==> src/rtl/wb_stage_regfile.sv <==
// Writeback stage with an integrated 32-entry register file.
// The stage extracts load data, selects the writeback value and writes it to
// the register file. It also drives the forwarding bus and keeps the retired
// instruction and cycle counters. Reads see the write in the same cycle, and
// a separate debug port shows the stored state with no bypass.
module wb_stage_regfile #(
  parameter int XLEN     = 32,
  parameter int RF_DEPTH = 32
) (
  input  logic            clk_MemWB,
  input  logic            rst_MemWB,
  input  logic            en_WB,
  input  logic            valid_in_WB,
  input  logic [XLEN-1:0] PC_in_WB,
  input  logic [XLEN-1:0] PC4_in_WB,
  input  logic [XLEN-1:0] Inst_in_WB,
  input  logic [4:0]      Rd_addr_in_WB,
  input  logic [XLEN-1:0] ALU_in_WB,
  input  logic [XLEN-1:0] DMem_data_in_WB,
  input  logic [1:0]      MemtoReg_in_WB,
  input  logic            RegWrite_in_WB,
  input  logic [4:0]      rs1_addr,
  input  logic [4:0]      rs2_addr,
  output logic [XLEN-1:0] rs1_data,
  output logic [XLEN-1:0] rs2_data,
  output logic            wb_fwd_valid,
  output logic [4:0]      wb_fwd_rd,
  output logic [XLEN-1:0] wb_fwd_data,
  output logic [63:0]     instret,
  output logic [63:0]     cycle,
  input  logic [4:0]      dbg_addr,
  output logic [XLEN-1:0] dbg_data
);

  // Load funct3 encodings.
  localparam logic [2:0] F3_LB  = 3'b000;
  localparam logic [2:0] F3_LH  = 3'b001;
  localparam logic [2:0] F3_LW  = 3'b010;
  localparam logic [2:0] F3_LBU = 3'b100;
  localparam logic [2:0] F3_LHU = 3'b101;

  // Writeback result select encodings.
  localparam logic [1:0] SEL_ALU  = 2'b00;
  localparam logic [1:0] SEL_LOAD = 2'b01;
  localparam logic [1:0] SEL_PC4  = 2'b10;

  logic [XLEN-1:0] regs_q [RF_DEPTH];

  logic [2:0]      funct3;
  logic [1:0]      byte_off;
  logic [7:0]      load_byte;
  logic [15:0]     load_half;
  logic [XLEN-1:0] load_data;
  logic [XLEN-1:0] wb_data;
  logic            we;
  logic            retire;

  logic [63:0]     instret_q;
  logic [63:0]     instret_d;
  logic [63:0]     cycle_q;
  logic [63:0]     cycle_d;

  // The PC and the non-funct3 instruction bits are carried for tracing only.
  logic unused_trace;
  assign unused_trace = ^{PC_in_WB, Inst_in_WB[31:15], Inst_in_WB[11:0]};

  assign funct3   = Inst_in_WB[14:12];
  assign byte_off = ALU_in_WB[1:0];

  // Pick the addressed byte and half-word out of the aligned memory word.
  always_comb begin
    load_byte = DMem_data_in_WB[7:0];
    case (byte_off)
      2'b00:   load_byte = DMem_data_in_WB[7:0];
      2'b01:   load_byte = DMem_data_in_WB[15:8];
      2'b10:   load_byte = DMem_data_in_WB[23:16];
      default: load_byte = DMem_data_in_WB[31:24];
    endcase
    // Half-word loads are treated as aligned, so off[0] is ignored.
    load_half = byte_off[1] ? DMem_data_in_WB[31:16] : DMem_data_in_WB[15:0];
  end

  // Extend the selected piece according to the load type.
  always_comb begin
    load_data = DMem_data_in_WB;
    case (funct3)
      F3_LB:   load_data = {{24{load_byte[7]}}, load_byte};
      F3_LH:   load_data = {{16{load_half[15]}}, load_half};
      F3_LW:   load_data = DMem_data_in_WB;
      F3_LBU:  load_data = {24'd0, load_byte};
      F3_LHU:  load_data = {16'd0, load_half};
      default: load_data = DMem_data_in_WB;
    endcase
  end

  // Select the value written back.
  always_comb begin
    wb_data = '0;
    case (MemtoReg_in_WB)
      SEL_ALU:  wb_data = ALU_in_WB;
      SEL_LOAD: wb_data = load_data;
      SEL_PC4:  wb_data = PC4_in_WB;
      default:  wb_data = '0;
    endcase
  end

  // A write needs a live, unstalled instruction that targets a register other than x0.
  assign we     = valid_in_WB & en_WB & RegWrite_in_WB & (Rd_addr_in_WB != 5'd0);
  assign retire = valid_in_WB & en_WB;

  assign wb_fwd_valid = we;
  assign wb_fwd_rd    = Rd_addr_in_WB;
  assign wb_fwd_data  = wb_data;

  // Register file storage. Reset clears every entry at once. Entry 0 is never
  // written, so it stays zero.
  always_ff @(posedge clk_MemWB or posedge rst_MemWB) begin
    if (rst_MemWB) begin
      for (int i = 0; i < RF_DEPTH; i++) begin
        regs_q[i] <= '0;
      end
    end else if (we) begin
      regs_q[Rd_addr_in_WB] <= wb_data;
    end
  end

  // Read port 1: the current writeback value takes priority over stored data.
  always_comb begin
    rs1_data = '0;
    if (we && (rs1_addr == Rd_addr_in_WB)) begin
      rs1_data = wb_data;
    end else if (rs1_addr != 5'd0) begin
      rs1_data = regs_q[rs1_addr];
    end
  end

  // Read port 2: same bypass rule as port 1.
  always_comb begin
    rs2_data = '0;
    if (we && (rs2_addr == Rd_addr_in_WB)) begin
      rs2_data = wb_data;
    end else if (rs2_addr != 5'd0) begin
      rs2_data = regs_q[rs2_addr];
    end
  end

  // Debug port: stored contents only, never the in-flight write.
  always_comb begin
    dbg_data = '0;
    if (dbg_addr != 5'd0) begin
      dbg_data = regs_q[dbg_addr];
    end
  end

  // Counter next-state values. Both counters wrap naturally at 2^64.
  assign instret_d = instret_q + {63'd0, retire};
  assign cycle_d   = cycle_q + 64'd1;

  // Retired-instruction and free-running cycle counters.
  always_ff @(posedge clk_MemWB or posedge rst_MemWB) begin
    if (rst_MemWB) begin
      instret_q <= '0;
      cycle_q   <= '0;
    end else begin
      instret_q <= instret_d;
      cycle_q   <= cycle_d;
    end
  end

  assign instret = instret_q;
  assign cycle   = cycle_q;

endmodule

==> config.mk <==
export PLATFORM = ihp-sg13g2
export DESIGN_NAME = wb_stage_regfile
export DESIGN_NICKNAME = d
export VERILOG_FILES = /design/src/rtl/wb_stage_regfile.sv
export SDC_FILE = /design/constraint.sdc
export NUM_CORES = 2
export LEC_CHECK = 0
export BUFFER_PORTS_ARGS = -buffer_cell sg13g2_buf_2
export CAP_MARGIN = 20
export CORE_ASPECT_RATIO = 0.9
export CORE_MARGIN = 35
export CORE_UTILIZATION = 47
export DETAILED_ROUTE_END_ITERATION = 16
export HOLD_SLACK_MARGIN = 0.02
export PLACE_DENSITY = 0.63
export SYNTH_ARGS = -nofsm -noshare
export SYNTH_HDL_FRONTEND = slang
export SYNTH_SLANG_ARGS = --single-unit
==> constraint.sdc <==
create_clock -name clk_MemWB -period 26.2 [get_ports clk_MemWB]
set_clock_uncertainty 0.15 [all_clocks]
set_input_delay 3.93 -clock clk_MemWB [delete_from_list [all_inputs] [get_ports clk_MemWB]]
set_output_delay 3.93 -clock clk_MemWB [all_outputs]
set_load 0.005 [all_outputs]
==> summary.txt <==
Clocking
  • CTS tree: done
  • Cts hold-fix bufs: 0
  • H-tree levels: 5
  • Root Buffer: buf_16
  • Clock Path Buffers: 4
  • Post-cts gate resize count: 0
  • Num CTS Buffers: 189
  • Worst skew pair latency: 430 ps
  • Clock sinks: 1120
  • Worst-path clk slew: approximately 20 ps
  • Setup Buffers After CTS: 0

Setup path
  • Crit-path max FO: 8
  • R2R Path End: cycle[40]
  • Crit end category: output port
  • CP required: roughly 22000 ps
  • Critical Path AT: 7560 ps
  • Reg2Reg Depth: 6
  • Critical Path Source Type: primary input
  • Crit Path Category: primary input to output port
  • Worst reg2reg startpoint: cycle[2]
  • Worst R2R Setup Slack: 23870 ps

Power and ir drop
  • Static Leak: 8680 nW
  • Sequential share of power: 53.4%
  • Maximum VDD drop: 1220 uV
  • Switching power: 996 uW
  • Internal Pwr Total: 3.97 mW
  • Clock network power share: about 34%
  • Logic pwr share: 12.7%
  • Sw frac: 20.0%
  • PD cells: 35.9 mW/mm^2

Logic synthesis
  • Main synth FF type: dfrbpq_1
  • Syn_nets: 6560
  • Seq/Total Area, Yosys: 43.9%
  • Post-synthesis sequential element count: 1120
  • Synthesized area: 0.125 sq mm
  • Synth unique cells: 34
  • Post-Syn Area per Cell: 19.6 sq um
  • Mapped Cells: 6373
  • YS warnings: 1

Flow run
  • Max-cap viol count: 0

Detailed routing
  • Vias per cell: ~8.0
  • DR WL/cell: 50.4 um
  • Metal3 routed WL: 172000 um
  • Total number of vias: 58400
  • DRT Wirelength: 366000 um
  • DR iter-0 viols: 4690
  • Antenna Violating Nets Remaining: 0
  • WL Metal2: about 170000 um
  • Remaining DRCs: 0
  • Metal4 Routed Length: just over 20000 um
  • Drt pass-1 iters: 5
  • Highest metal used: Metal5

STA
  • FMAX: around 86 MHz
  • Setup TNS: 0 ps
  • Setup violators final: 0
  • Fin crit period: 11640 ps
  • Final Hold Fails: 0
  • Max-fanout violation count: 1
  • RSZ-0062 raised after global routing: no
  • Final period util: 44.4%
  • Final Max Tran Viols: 0
  • Slew @ Worst Pin: 1320 ps
  • Setup ws final: 14560 ps
  • Worst slew margin: 47.4%

Global route
  • Largest net degree at the start of global routing: 17
  • Gr usage total: 13.2%
  • Gr ovfl total: 0
  • Vias in the first global route: 56700
  • Initial antenna violation count: 1
  • First-pass GRT wire length: 511000 um

Die
  • Die Y: 559 um
  • N_taps: 0
  • Row count: 128
  • Starting density of the core: 47.5%
  • Chip width: 614 um
  • Ports: between 400 and 500
  • Core area: between 0.2 and 0.3 sq mm
  • Full die area: 0.343 sq mm

Placed design
  • Post-DP HPWL: 286000 um
  • DP Worst Slack: 14720 ps
  • Port buffer count: 387
  • Placed Instances: a little over 7000
  • Gpl congestion: 0.575

Min path
  • Hold path start: cycle[63]
  • Hold WC Path Type: flop to flop
  • Hold Crit Depth: 1
  • Worst Hold End: cycle[63]

Final layout
  • Final non-filler cell total: a little over 7000
  • Synthesis-to-layout area growth: 10.8%
  • Ratio of cells with drive above 1 in the final layout: around 8.4%
  • Final #Nets: 7439

Run status
  • Violated checks: max-fanout violations
  • Status: finished, violations left
## worst max-delay path by stage
| stage | startpoint | end | slack [ps] |
|---|---|---|---|
| after floorplan | rst_MemWB | cycle[0] | 3170 |
| after global placement | rs2_addr[0] | rs2_data[2] | 14720 |
| after detailed placement | rs2_addr[0] | rs2_data[2] | 14720 |
| after CTS | rs2_addr[0] | rs2_data[2] | 14700 |
| after global routing | rs2_addr[0] | rs2_data[2] | 14480 |
| final | rs2_addr[0] | rs2_data[2] | 14560 |
## metal layers
| metal | vias to the layer above | track usage [%] |
|---|---|---|
| Metal5 | - | 0.101 |
| Metal4 | 92 | 0.686 |
| Metal3 | 2482 | 22.4 |
| Metal2 | 29100 | 30.1 |
| Metal1 | 26700 | - |
## synthesized netlist by cell type (all sizes together), types with 67 or more instances
cell type / instances / share of area (%)
o21ai: 432 / 3.1
nand2: 509 / 3.0
buf: 777 / 5.6
a221oi: 137 / 1.6
inv: 125 / 0.54
nor2: 778 / 4.5
nand3: 67 / 0.49
a21oi: 820 / 6.0
xnor2: 84 / 0.98
mux4: 693 / 21
a22oi: 125 / 1.1
dfrbpq: 1120 / 44
mux2: 329 / 4.8
## metrics by stage
stage / area (sq um) / hold slack, ps / utilization (%) / power (mW)
6_report: 139000 / 127 / 52.7 / 4.98
5_1_grt: 138000 / 147 / 52.7 / 5.09
4_1_cts: 138000 / 134 / 52.7 / 4.95
3_5_place_dp: 129000 / 132 / 49.2 / 3.29
3_3_place_gp: 129000 / 119 / 49.2 / 3.27
2_1_floorplan: 125000 / 114 / - / 3.24
## worst max-delay path, cell delays in order
cell	delay [ps]
buf_2	60
buf_1	240
buf_1	330
buf_1	310
buf_1	320
buf_1	380
buf_1	290
buf_1	350
buf_1	340
mux4_1	310
and2_1	90
a21oi_1	80
o21ai_1	80
a221oi_1	240
a21oi_1	90
buf_2	100
## final cells by class
class	count	area [sq um]
Antenna cell	4	21.8
Inverter	125	680
Clock buffer	201	9120
Multi-Input combinational cell	4351	62500
Sequential cell	1120	54900
Timing Repair Buffer	1465	11300
Fill cell	14000	124000
## power by group through the flow
stage	clock [mW]	sequential (mW)	combinational (mW)
finish	1.69	2.66	0.631
global route	1.74	2.67	0.670
CTS	1.68	2.65	0.623
detailed placement	0	2.67	0.619
global placement	0	2.66	0.611
floorplan	0	2.79	0.449
## registers in the layout, indices dropped and copies added, names as in the netlist
name     flops
cycle       64
instret     64
regs_q     992
## kinds of logic (layout without fill, tap and decap cells)
kind of cell | after synthesis | count (layout) | synth area share [%]
AO/OA/AOI/OAI | 1541 | 1541 | 12.0
multiplexers | 1022 | 1022 | 25.9
XOR/XNOR | 137 | 137 | 1.59
flip-flops | 1120 | 1120 | 43.9
buffers and inverters | 902 | 1791 | 6.10
other | 0 | 4 | 0
AND/OR/NAND/NOR | 1651 | 1651 | 10.5
## layout by cell type, fill, tap and decap left out, types with 11 or more instances in the layout
master    synthesis  final
nor2b_1          47     47
and2_1           24     24
xnor2_1          84     84
a21o_1           27     27
or2_1            12     12
xor2_1           53     53
buf_2           407    387
nand4_1          42     42
buf_1           298   1078
a22oi_1         125    125
a21oi_1         820    820
nor2_1          778    778
nor3_1           48     48
a221oi_1        137    137
nand2b_1         59     59
and4_1           11     11
nand3_1          67     67
inv_1           125    125
mux2_1          329    329
buf_16            0    201
mux4_1          693    693
o21ai_1         432    432
dfrbpq_1       1120   1120
nand2_1         507    507
No activity file was read; power rests on OpenSTA's default activity.
